`src/rtl/monitor_contador_mod.sv`:
```
// monitor_contador_mod: watches a modulo-MODULO count stream from the
// upstream counter. It acquires and tracks lock, pulses Volta on each valid
// wrap, counts completed periods, and keeps a sticky first-error code.
module monitor_contador_mod #(
    parameter int MODULO = 5,
    parameter int CNT_W  = 3,
    parameter int LOCK_N = 4,
    parameter int PER_W  = 8
) (
    input  logic             Clock,
    input  logic             Reset_n,
    input  logic             Habilita,
    input  logic [CNT_W-1:0] Entrada,
    input  logic             LimpaErro,
    output logic             Sincronizado,
    output logic             Volta,
    output logic [PER_W-1:0] Periodos,
    output logic             Erro,
    output logic [1:0]       CodigoErro
);

    localparam int ACW = $clog2(LOCK_N + 1);

    // One extra bit so that MODULO itself is representable in the range compare.
    localparam logic [CNT_W:0]   MOD_V  = (CNT_W + 1)'(MODULO);
    localparam logic [CNT_W-1:0] LAST_V = CNT_W'(MODULO - 1);
    localparam logic [ACW-1:0]   LOCK_LAST = ACW'(LOCK_N - 1);

    localparam logic [1:0] ERR_NONE  = 2'b00;
    localparam logic [1:0] ERR_RANGE = 2'b01;
    localparam logic [1:0] ERR_SEQ   = 2'b10;

    typedef enum logic [1:0] {
        BUSCA = 2'd0,
        TRAVA = 2'd1,
        SINC  = 2'd2
    } state_e;

    state_e           state_q, state_d;
    logic [CNT_W-1:0] prev_q, prev_d;
    logic [ACW-1:0]   acertos_q, acertos_d;
    logic             volta_q, volta_d;
    logic [PER_W-1:0] periodos_q, periodos_d;
    logic             erro_q, erro_d;
    logic [1:0]       codigo_q, codigo_d;

    logic             in_range;
    logic             prev_last;
    logic [CNT_W-1:0] expected;
    logic             match;
    logic             raise_err;
    logic [1:0]       err_code;

    // Sample decode: range check and expected next value after prev.
    always_comb begin
        in_range  = ({1'b0, Entrada} < MOD_V);
        prev_last = (prev_q == LAST_V);
        expected  = prev_last ? '0 : prev_q + CNT_W'(1);
        match     = in_range && (Entrada == expected);
    end

    // State register and all registered outputs.
    always_ff @(posedge Clock or negedge Reset_n) begin
        if (!Reset_n) begin
            state_q    <= BUSCA;
            prev_q     <= '0;
            acertos_q  <= '0;
            volta_q    <= 1'b0;
            periodos_q <= '0;
            erro_q     <= 1'b0;
            codigo_q   <= ERR_NONE;
        end else begin
            // NOTE: non-blocking so every register samples the pre-edge values.
            state_q    <= state_d;
            prev_q     <= prev_d;
            acertos_q  <= acertos_d;
            volta_q    <= volta_d;
            periodos_q <= periodos_d;
            erro_q     <= erro_d;
            codigo_q   <= codigo_d;
        end
    end

    // Next-state logic: lock acquisition/tracking and error detection.
    always_comb begin
        // NOTE: defaults first so every path assigns every target (no latches).
        state_d   = state_q;
        prev_d    = prev_q;
        acertos_d = acertos_q;
        raise_err = 1'b0;
        err_code  = ERR_NONE;
        if (Habilita) begin
            unique case (state_q)
                BUSCA: begin
                    if (in_range) begin
                        state_d   = TRAVA;
                        prev_d    = Entrada;
                        acertos_d = '0;
                    end else begin
                        raise_err = 1'b1;
                        err_code  = ERR_RANGE;
                    end
                end
                TRAVA: begin
                    if (!in_range) begin
                        state_d   = BUSCA;
                        raise_err = 1'b1;
                        err_code  = ERR_RANGE;
                    end else if (match) begin
                        prev_d = Entrada;
                        if (acertos_q == LOCK_LAST) begin
                            state_d   = SINC;
                            acertos_d = '0;
                        end else begin
                            acertos_d = acertos_q + ACW'(1);
                        end
                    end else begin
                        // Still acquiring: restart the run without flagging.
                        prev_d    = Entrada;
                        acertos_d = '0;
                    end
                end
                SINC: begin
                    if (!in_range) begin
                        state_d   = BUSCA;
                        raise_err = 1'b1;
                        err_code  = ERR_RANGE;
                    end else if (match) begin
                        prev_d = Entrada;
                    end else begin
                        state_d   = TRAVA;
                        prev_d    = Entrada;
                        acertos_d = '0;
                        raise_err = 1'b1;
                        err_code  = ERR_SEQ;
                    end
                end
                default: begin
                    state_d   = BUSCA;
                    acertos_d = '0;
                end
            endcase
        end
    end

    // Output next values: wrap pulse, saturating period count, sticky error.
    always_comb begin
        volta_d    = Habilita && (state_q == SINC) && prev_last && (Entrada == '0);
        periodos_d = periodos_q;
        if (volta_d && (periodos_q != '1)) begin
            periodos_d = periodos_q + PER_W'(1);
        end
        erro_d   = erro_q;
        codigo_d = codigo_q;
        if (raise_err) begin
            // A clear in the same cycle makes this the first error again.
            erro_d = 1'b1;
            if (!erro_q || LimpaErro) begin
                codigo_d = err_code;
            end
        end else if (LimpaErro) begin
            erro_d   = 1'b0;
            codigo_d = ERR_NONE;
        end
    end

    assign Sincronizado = (state_q == SINC);
    assign Volta        = volta_q;
    assign Periodos     = periodos_q;
    assign Erro         = erro_q;
    assign CodigoErro   = codigo_q;

endmodule
```
`config.mk`:
```
export PLATFORM = asap7
export DESIGN_NAME = monitor_contador_mod
export DESIGN_NICKNAME = d
export VERILOG_FILES = /design/src/rtl/monitor_contador_mod.sv
export SDC_FILE = /design/constraint.sdc
export NUM_CORES = 1
export LEC_CHECK = 0
export BUFFER_PORTS_ARGS = -buffer_cell BUFx4_ASAP7_75t_R
export CAP_MARGIN = 30
export CORE_UTILIZATION = 38
export CORNER = TC
export DETAILED_ROUTE_END_ITERATION = 8
export GPL_TIMING_DRIVEN = 1
export PLACE_DENSITY = 0.59
export RECOVER_POWER = 100
export SETUP_SLACK_MARGIN = 40.0
export SLEW_MARGIN = 0
export SYNTH_ARGS = -nofsm -noshare
export SYNTH_HDL_FRONTEND = slang
export SYNTH_SLANG_ARGS = --single-unit
```
`constraint.sdc`:
```
# times in ps, capacitances in fF
create_clock -name Clock -period 330 [get_ports Clock]
set_clock_uncertainty 10 [all_clocks]
set_input_delay 49.5 -clock Clock [delete_from_list [all_inputs] [get_ports Clock]]
set_output_delay 49.5 -clock Clock [all_outputs]
set_load 0.5 [all_outputs]
```
Yosys cells after proc, flatten, opt, wreduce, memory -nomap -nowiden:

Index checks and enable logic that the tools add are counted.

* logic and storage cells: 71
* register bits after elaboration: 20
* bits of input ports: 7
* output and inout bits: 13

* reduce and logical (&&, ||, !) cells: 16
* add/subtract/negate cells: 3
* multiplexer cells: 30
* $lt $le $gt $ge: 1
* equal/unequal tests: 14

Operators by type and width (number)
* 2-bit two-way mux: 12
* 3-bit two-way mux: 7
* 5-bit AND reduction: 2
* 3-bit inequality test (second input constant): 3
* 3-bit one-hot mux with 3 select lines: 1
* 8-bit by 1-bit adder with 8-bit output (second input constant): 1
* 8-bit inequality test (second input constant): 1
* 1-bit two-way mux: 7
* 3-bit by 1-bit adder with 3-bit output (second input constant): 2
* 2-bit inequality test (second input constant): 3
* 2-bit one-hot mux with 3 select lines: 1
* 1-bit logical AND: 5
* 2-bit by 1-bit inequality test with 1-bit output (second input constant): 2
* 2-bit one-hot mux with 2 select lines: 1
* 3-bit by 2-bit == test with 1-bit output (second input constant): 1
* 3-bit == test: 1
* 3-bit == test (second input constant): 1
* 3-bit logical NOT: 1
* 3-bit less-than comparator (second input constant): 1
* 3-bit AND reduction: 1
* 3-bit OR reduction: 1
* 2-bit by 1-bit == test with 1-bit output (second input constant): 1
* 2-bit == test (second input constant): 1
* 2-bit logical NOT: 1
* other kinds (6): 6

Logic depth before layout (Yosys ltp):

Gate-level depths: netlist of run 1.

* depth after elaboration: 10
* mapped depth: 8
* mapped depth without buffers: 6

Worst setup path after synthesis of run 1:

Ideal clock, no wire load.

* path kind: flip-flop to flip-flop
* from: register prev_q[2]
* to: register acertos_q[1]
* period minus slack after synthesis: 294.0 ps
* setup time: 19.0 ps
* setup slack: 36.0 ps
* arrival: 265.0 ps
* stages on the path, launching flop included: 8
* cell sequence: DFFASRHQNx1 -> XOR2x2 -> OR3x1 -> AOI21x1 -> OR2x2 -> BUFx6f -> AND5x2 -> AO211x2

* word-level cells in the longest chain between the ends: 7
* elaborated cells between the ends (all ways): 10

RTL lines
* start: declaration: line 40 `logic [CNT_W-1:0] prev_q, prev_d;`
* start signal: assignment: line 75 `prev_q <= prev_d;`
* 3-bit by 1-bit adder with 3-bit output / 3-bit == test (equally long branches): line 58, 57
* 3-bit two-way mux (*): line 58 `expected = prev_last ? '0 : prev_q + CNT_W'(1);`
* 3-bit == test (*): line 59 `match = in_range && (Entrada == expected);`
* 1-bit logical AND (*): line 59
* 3-bit two-way mux: line 109 `end else if (match) begin`
* 3-bit two-way mux: line 105 `if (!in_range) begin`
* 3-bit one-hot mux with 3 select lines: line 93 `unique case (state_q)`
* end signal: assignment: line 76 `acertos_q <= acertos_d;`
* end: declaration: line 41 `logic [ACW-1:0] acertos_q, acertos_d;`

Every way passes the cells marked *; elsewhere a longest branch is shown, timed or not. The select of a mux whose other input is x is not followed.
A chain may end at the register's enable or synchronous reset.

Final worst setup path of run 1:

* from: register state_q[1]
* to: register periodos_q[5] (netlist: Periodos[5])

* word-level cells in the longest chain between the ends: 5

RTL lines
* start: declaration: line 39 `state_e state_q, state_d;`
* start signal: assignment: line 74 `state_q <= state_d;`
* 2-bit == test: line 148 `volta_d = Habilita && (state_q == SINC) && prev_last && (Entrada == '0);`
* 1-bit logical AND (3 in series): line 148
* 1-bit logical AND: line 150 `if (volta_d && (periodos_q != '1)) begin`
* end signal: assignment: line 78 `periodos_q <= periodos_d;`
* end: declaration: line 43 `logic [PER_W-1:0] periodos_q, periodos_d;`

No other way between the ends.

==> reports/qor.csv, run 1 <==
metric,value,unit
status,"finished, final reports clean",
M3 WL,150,um
die width,8.87,um
Syn Inst Count,127,
Die Area,78.7,um^2
Netlist cell types,29,
RSZ-0062 raised after global routing,false,
gpl congestion,0.494,
"commonest non-fill, non-tap cell in the layout",INVx1,
"Area growth, synth to finish",26.2,%
worst r2r src,state_q[1],
Final Hold Viols,0,
Clock transition at path regs,38,ps
placed cell area,21.9,um^2
Synth Flop Type,DFFASRHQNx1,
Worst Setup SP,state_q[1],
hold path start,LimpaErro,
cell row count,25,
M2 Wirelength,118,um
detailed-router iteration count before antenna repair,2,
clock root buffer,BUFx2,
"Slew Viols, Final",0,
Iteration-0 DRC Markers,29,
Routed Antenna Nets,0,
share of layout cells above drive strength 1,0.313,
total gr overflow,0,
via density per instance,5.61,
clock buffer depth,2,
DRC viols,0,
Hold Path Class,in -> reg,
IO Pins,20,
M4 routed wirelength,19,um
"Max FO, Critical Path",5,
CTS tree,built,
input/output buffers,19,
Fill cells,239,
Tot GR Track Use,0.0488,
Final setup viols,0,
total CTS buffers,3,
startpoint types,register,
H-Tree Depth,1,
pin count of the biggest net entering global routing,21,
most frequent cells in the layout,"INVx1 (25), DFFASRHQNx1 (20), TIEHIx1 (20)",
Final Critical Period,293,ps
cell area after layout,22.6,um^2
diode count,0,
fin crit share,0.889,
Avg Inst Size Synth,0.141,um^2
Synth async-reset ratio,1.00,
Die H,8.87,um
Ys Warns,1,
Clock Latency Late Sink,47,ps
Slew headroom,0.718,
Peak VDD IR,1.56,mV
setup_tns,0,ps
critical path type,reg -> reg,
post-synthesis sequential area ratio,0.423,
Worst Path Required,353,ps
Mapped Area,17.9,um^2
placed cells,213,
detailed placer's ending HPWL,238,um
DR vias,1268,
Tightest Pin Transition,90.1,ps
vias in the first global route,1158,
"flops & latches, synth",20,
data arrival time of the worst path,316,ps
CORE AREA,45.9,um^2
leakage,17.2,nW
max-cap violations,0,
Avg WL per Cell,1.33,um
Worst Setup End Kind,register,
Sink Count,20,
Post-Layout Cell Count,226,
Final #Nets,184,
Initial Util,0.390,
Cell Pwr Density,7660,nW/um^2
first-pass GRT wire length,494,um
Post-Route WL,300,um
Fmax achieved,3410,MHz
post-layout util,0.493,
-- cells in the mapped netlist (all sizes together) (3+ instances only) --
master / count / area share
NAND2: 5 / 0.024
INV: 25 / 0.061
OR3: 6 / 0.029
XNOR2: 4 / 0.037
NOR2: 6 / 0.029
AO21: 10 / 0.049
OA211: 3 / 0.020
AND2: 5 / 0.028
OR2: 3 / 0.015
DFFASRHQN: 20 / 0.42
AOI21: 3 / 0.020
OAI21: 5 / 0.033
AND3: 12 / 0.059
-- routing by layer --
metal  share of wire  up-vias  global-route usage
M1                 -      501                   -
M2              0.39      692               0.105
M3              0.50       58               0.100
M4             0.063       17              0.0137
M5             0.040        0              0.0183
M6                 0        0                   0
M7                 0        -                   0
-- worst paths after layout --
kind | endpoint | slack (ps) | depth (start not counted)
setup / recovery | Periodos[5] | 37 | 7
max in group asynchronous | prev_q[2] | 273 | 2
setup reg to reg | Periodos[5] | 37 | 7
hold reg to reg | Periodos[7] | 52 | 1
hold / removal | Erro | 1 | 2
min in group asynchronous | Periodos[6] | 11 | 2
-- metrics by stage --
stage,setup slack (ps),hold WS (ps),power [W]
floorplan,40.6,18.3,0.000123
global placement,34.4,50.5,0.000137
detailed placement,32.5,50.4,0.000137
CTS,44.4,1.01,0.000176
global route,31.9,0.373,0.000181
finish,36.5,0.954,0.000173
-- worst max-delay path, stage by stage (launching register included) --
cell and delay (ps):
DFFASRHQNx1 71, INVx1 28, AND3x1 40, AND5x1 56, NAND3x2 16, BUFx2 24
OAI21x1 12, AND2x2 21
-- what timing repair did --
action,in CTS,in global routing
hold buffers,1,0
gates resized for setup,1,0
setup endpoints to repair,4,3
endpoints found under the hold margin,20,0
pin swaps,0,5
setup buffers,6,2
-- area by class of cell --
class                      count  area, um^2  area share
multi-input combinational     79        8.75       0.387
sequential                    20        7.58       0.335
timing repair buffer          28        2.58       0.114
tap                           50        1.46      0.0644
inverter                      25        1.09      0.0483
tie                           20       0.875      0.0387
clock buffer                   3       0.219     0.00966
clock inverter                 1      0.0729     0.00322
-- registers in the layout, indices dropped and copies added (netlist names) --
signal      flops
acertos_q       3
state_q         2
Volta           1
Periodos        8
prev_q          3
CodigoErro      2
Erro            1
-- power by group --
group          total [W]  internal [W]  leakage [nW]  switching, W
logic          0.0000640     0.0000322          13.6     0.0000318
registers      0.0000747     0.0000641          3.34     0.0000105
clock network  0.0000346     0.0000107         0.281     0.0000239
-- cells by family after synthesis --
kind of cell,count (synthesis),share of synthesized area
buf+inv,27,0.0772
xor+xnor,6,0.0545
other cells,1,0.00244
compound gates,28,0.176
flops,20,0.423
simple gates,45,0.267
(Power assumes the default switching activity.)
==> run 2, diff against run 1 <==
--- a/config.mk
+++ b/config.mk
@@ -7,11 +7,13 @@
 export LEC_CHECK = 0
 export BUFFER_PORTS_ARGS = -buffer_cell BUFx4_ASAP7_75t_R
 export CAP_MARGIN = 30
+export CELL_PAD_IN_SITES_DETAIL_PLACEMENT = 0
+export CELL_PAD_IN_SITES_GLOBAL_PLACEMENT = 1
 export CORE_UTILIZATION = 38
 export CORNER = TC
 export DETAILED_ROUTE_END_ITERATION = 8
 export GPL_TIMING_DRIVEN = 1
-export PLACE_DENSITY = 0.59
+export PLACE_DENSITY = 0.69
 export RECOVER_POWER = 100
 export SETUP_SLACK_MARGIN = 40.0
 export SLEW_MARGIN = 0
==> run 2 against run 1 <==
Effect of this change: wire length is 3.0% higher; sequential power about the same; combinational power shrank 2%; die area unchanged; cell area decreased by 0.26%; core utilization down 0.13 points; non-clock buffer count is 2 lower; worst setup slack improved by 0.21 ps; largest power group unchanged.
==> reports/qor.csv, run 2 (synthesis results as in run 1) <==
metric,value,unit
status,"finished, final reports clean",
Final setup viols,0,
setup_tns,0,ps
H-Tree Depth,1,
critical path type,reg -> reg,
Clock transition at path regs,36,ps
worst r2r src,state_q[1],
Min Hold Slack,12.3,ps
M3 WL,149,um
"Slew Viols, Final",0,
leakage,17.1,nW
pin count of the biggest net entering global routing,21,
Buffers & Inverters on Critical Path,1,
Routed Antenna Nets,0,
cell row count,25,
Fill cells,262,
R2R depth,6,
Final Hold Viols,0,
Post-Route WL,309,um
M4 routed wirelength,23,um
startpoint types,register,
detailed-router iteration count before antenna repair,2,
Peak VDD IR,2.20,mV
Die Area,78.7,um^2
r2r endpoint,Periodos[6],
Die H,8.87,um
Tightest Pin Transition,88.1,ps
Final Critical Period,293,ps
share of layout cells above drive strength 1,0.305,
most frequent cells in the layout,"INVx1 (25), DFFASRHQNx1 (20), TIEHIx1 (20)",
data arrival time of the worst path,313,ps
total CTS buffers,3,
Tot GR Track Use,0.0526,
max incr delay on CP,70,ps
via density per instance,5.71,
M2 Wirelength,125,um
"Max FO, Critical Path",5,
first-pass GRT wire length,527,um
Reg2Reg Setup Slack,37,ps
total gr overflow,0,
Final #Nets,182,
gpl congestion,0.485,
RSZ-0062 raised after global routing,true,
fin crit share,0.889,
vias in the first global route,1182,
max reg flops,8,
CTS tree,built,
slowest CP cell,DFFASRHQNx1,
Sink Count,20,
Fmax achieved,3410,MHz
"Cell Chain, Critical Path",INVx1 -> AND3x1 -> AND5x1 -> NAND3x2 -> OR3x1 -> XNOR2x1,
diode count,0,
Avg WL per Cell,1.38,um
input/output buffers,19,
CORE AREA,45.9,um^2
Clock Latency Late Sink,47,ps
"commonest non-fill, non-tap cell in the layout",INVx1,
Worst Path Required,350,ps
"Area growth, synth to finish",25.9,%
Cell Pwr Density,7950,nW/um^2
DR vias,1279,
cell area after layout,22.6,um^2
clock buffer depth,2,
clock root buffer,BUFx2,
Hold Path Class,in -> async,
placed cell area,21.9,um^2
DRC viols,0,
max-cap violations,0,
Initial Util,0.390,
Slew headroom,0.725,
Iteration-0 DRC Markers,29,
die width,8.87,um
Worst Setup End Kind,register,
detailed placer's ending HPWL,247,um
Top delay family on crit path,simple AND/OR/NAND/NOR gates,
IO Pins,20,
==> run 2: how the worst max path moves through the flow <==
stage	startpoint	to	slack [ps]	cells after the start
2_1_floorplan	prev_q[2]	acertos_q[1]	41	7
3_3_place_gp	state_q[1]	Periodos[6]	35	6
3_5_place_dp	state_q[1]	Periodos[6]	29	6
4_1_cts	Periodos[2]	Periodos[6]	38	6
5_1_grt	state_q[1]	Periodos[6]	28	6
6_report	state_q[1]	Periodos[6]	37	6
==> run 2: layer usage <==
metal  vias up  GRT usage  share of wire
M1         498          -              -
M2         704      0.123           0.40
M3          61     0.0988           0.48
M4          16     0.0148          0.074
M5           0     0.0210          0.036
M6           0          0              0
M7           -          0              0
==> run 2: worst reg2reg max path: cells and delay by family, from the launching register on <==
kind,cells,stage delay (ps)
AND/OR/NAND/NOR,4,154
flip-flops,1,70
buffers and inverters,1,28
XOR/XNOR,1,14
==> run 2: power breakdown <==
group	switching [W]	internal, W	leakage [nW]
combinational	0.0000320	0.0000309	13.3
sequential	0.0000104	0.0000642	3.34
clock	0.0000222	0.0000195	0.443
==> run 2: repair_timing <==
action,4_1_cts,5_1_grt
pin swaps,0,0
hold buffers,1,1
hold endpoints to repair,20,1
setup buffers,4,1
resized for setup,0,1
endpoints found under the setup margin,3,3
==> run 2: layout make-up <==
cell class	count	area, um^2	area share
clock buffers	4	0.394	0.0174
inverters	25	1.09	0.0484
multi-input cells	79	8.75	0.388
flip-flops and latches	20	7.58	0.336
well taps	50	1.46	0.0646
tie cells	20	0.875	0.0388
repair buffers	26	2.42	0.107
==> run 2: through the flow <==
step | total power, W | setup WS [ps] | instances | utilization
floorplan | 0.000123 | 40.6 | 146 | -
global placement | 0.000137 | 34.6 | 213 | 0.476
detailed placement | 0.000137 | 29.4 | 213 | 0.476
CTS | 0.000181 | 37.7 | 222 | 0.494
global route | 0.000186 | 27.6 | 224 | 0.491
finish | 0.000179 | 36.7 | 224 | 0.491
==> run 3, diff against run 2 <==
--- a/config.mk
+++ b/config.mk
@@ -5,6 +5,7 @@
 export SDC_FILE = /design/constraint.sdc
 export NUM_CORES = 1
 export LEC_CHECK = 0
+export ABC_AREA = 1
 export BUFFER_PORTS_ARGS = -buffer_cell BUFx4_ASAP7_75t_R
 export CAP_MARGIN = 30
 export CELL_PAD_IN_SITES_DETAIL_PLACEMENT = 0
==> run 3 against run 2 <==
Effect of this change: via count increased by 10%; sequential power down 1%; maximum frequency decreased by 4.5%; sequential share of layout area fell by 4.7 points; register-to-register slack worse by 14 ps; non-clock buffer count is 4 higher; area after synthesis rose by 16%; final cell count up 15%; first-iteration DRC count decreased by 31%; clock power about the same; sequential cell count unchanged; clock-buffer cell count stayed put; critical endpoint is now Periodos[0].
==> reports/qor.csv, run 3 <==
metric,value,unit
status,"finished, final reports clean",
Worst Setup End Kind,register,
Final setup viols,0,
via density per instance,5.49,
CTS tree,built,
Fmax achieved,3250,MHz
H-Tree Depth,1,
"Area growth, synth to finish",26.4,%
R2R depth,6,
clock root buffer,BUFx2,
Syn Inst Count,150,
die width,9.39,um
Mapped Area,20.8,um^2
"most used cell, CP",NAND2x2,
first-pass GRT wire length,606,um
"Slew Viols, Final",0,
Final Hold Viols,0,
Synth async-reset ratio,1.00,
Final #Nets,211,
input/output buffers,19,
Worst Path Required,355,ps
dominant cell by count in the synthesized netlist,INVx1,
Reg2Reg Setup Slack,23,ps
M4 Use GR,0.0182,
grt M3 use,0.107,
Cell Pwr Density,9140,nW/um^2
main area contributors after synthesis,"DFFASRHQNx1 (37%), OAI21x1 (11%), XOR2x2 (8.5%)",
Tightest Pin Transition,93.0,ps
vias in the first global route,1372,
slowest CP cell,DFFASRHQNx1,
"Cell Chain, Critical Path",INVx1 -> NAND2x2 -> INVx2 -> AND5x1 -> NAND2x2 -> XOR2x2,
Comb power frac,0.518,
Sw Ratio,0.430,
total CTS buffers,3,
max incr delay on CP,75,ps
leakage,20.3,nW
r2r endpoint,Periodos[0],
Final Critical Period,307,ps
Synth Flop Type,DFFASRHQNx1,
Tot GR Track Use,0.0526,
Die Area,88.2,um^2
gpl congestion,0.507,
Clock Latency Late Sink,47,ps
worst r2r src,state_q[1],
startpoint types,register,
diode count,0,
Avg WL per Cell,1.37,um
"commonest non-fill, non-tap cell in the layout",INVx1,
GR Util M2,0.115,
Peak VDD IR,2.30,mV
Synth top cells by count,"INVx1 (24), DFFASRHQNx1 (20), OAI21x1 (20)",
Min Hold Slack,11.5,ps
Slew headroom,0.709,
Hold Path Class,in -> async,
pin count of the biggest net entering global routing,21,
Netlist cell types,26,
clock buffer depth,2,
setup_tns,0,ps
Pint,0.000137,W
Seq pwr share,0.307,
share of layout cells above drive strength 1,0.335,
Iteration-0 DRC Markers,20,
critical path type,reg -> reg,
DRC viols,0,
Synth top area share,0.365,
Routed Antenna Nets,0,
Net Sw Power,0.000103,W
Die H,9.39,um
Avg Inst Size Synth,0.138,um^2
top cell type by total area after synthesis,DFFASRHQNx1,
placed cell area,25.2,um^2
GR peak layer,M2,
RSZ-0062 raised after global routing,true,
Ys Warns,1,
IO Pins,20,
detailed-router iteration count before antenna repair,3,
max-cap violations,0,
total gr overflow,0,
fin crit share,0.931,
Initial Util,0.388,
Post-Route WL,353,um
Sink Count,20,
max reg flops,8,
cell row count,27,
"flops & latches, synth",20,
most frequent cells in the layout,"INVx1 (26), DFFASRHQNx1 (20), TIEHIx1 (20), OAI21x1 (20), BUFx4 (18)",
detailed placer's ending HPWL,274,um
clock network power share,0.175,
Clock transition at path regs,36,ps
post-synthesis sequential area ratio,0.365,
DR vias,1412,
CORE AREA,53.5,um^2
"Max FO, Critical Path",7,
data arrival time of the worst path,332,ps
cell area after layout,26.2,um^2
run 3: changes by cell type after synthesis, sizes merged, moves of 3 or more:
cell and change:
AND3 -8, AO21 -5, INV +3, NAND2 +16
NOR2 +6, OA211 -3, OAI21 +15, OR2 -3
OR3 -4, XOR2 +10
run 3: routing by layer:
metal / up-vias / share of wire / wire length [um]
M1: 555 / - / -
M5: 0 / 0.017 / 6
M7: - / 0 / 0
M2: 807 / 0.41 / 145
M4: 10 / 0.068 / 24
M3: 40 / 0.50 / 178
M6: 0 / 0 / 0
run 3: cell type report:
class	instances	area, um^2
flip-flops and latches	20	7.58
repair buffers	30	2.81
well taps	54	1.57
clock buffers	4	0.394
fillers	300	27.3
inverters	28	1.25
tie cells	20	0.875
multi-input cells	101	11.8
run 3: critical path: cells and delay by family (launching register included):
| kind | cells | cell delay, ps |
|---|---|---|
| flops | 1 | 75 |
| xor+xnor | 1 | 40 |
| simple gates | 3 | 108 |
| buf+inv | 2 | 57 |
run 3: worst max path at each step:
stage,from,to,slack [ps]
6_report,state_q[1],Periodos[0],23
2_1_floorplan,prev_q[0],acertos_q[2],37
3_5_place_dp,prev_q[0],acertos_q[2],23
3_3_place_gp,prev_q[0],acertos_q[2],27
5_1_grt,state_q[1],Periodos[1],13
4_1_cts,prev_q[1],state_q[1],29
run 3: stage by stage:
| stage | setup WS, ps | cells | power, W | util |
|---|---|---|---|---|
| 2_1_floorplan | 37.1 | 169 | 0.000172 | - |
| 3_3_place_gp | 26.7 | 244 | 0.000192 | 0.471 |
| 3_5_place_dp | 23.2 | 244 | 0.000193 | 0.471 |
| 4_1_cts | 29.0 | 255 | 0.000240 | 0.491 |
| 5_1_grt | 13.0 | 257 | 0.000251 | 0.490 |
| 6_report | 22.7 | 257 | 0.000240 | 0.490 |
run 3: cells by family after synthesis:
kind of cell | Yosys count | synth area share
compound gates | 34 | 0.181
xor+xnor | 14 | 0.109
buf+inv | 29 | 0.0688
flops | 20 | 0.365
other cells | 1 | 0.00211
simple gates | 52 | 0.274
run 3: repair_timing:
| item | CTS | global route |
|---|---|---|
| endpoints found under the hold margin | 20 | 0 |
| cloned | 1 | 0 |
| pin swaps | 9 | 10 |
| endpoints found under the setup margin | 14 | 14 |
| hold buffers | 1 | 0 |
| resized for setup | 1 | 2 |
| setup buffers | 5 | 2 |
run 3: power groups by stage:
stage	clock network [W]	registers, W	logic [W]
finish	0.0000420	0.0000737	0.000124
global route	0.0000461	0.0000743	0.000130
CTS	0.0000439	0.0000737	0.000123
detailed placement	0	0.0000764	0.000117
global placement	0	0.0000762	0.000116
floorplan	0	0.0000751	0.0000970
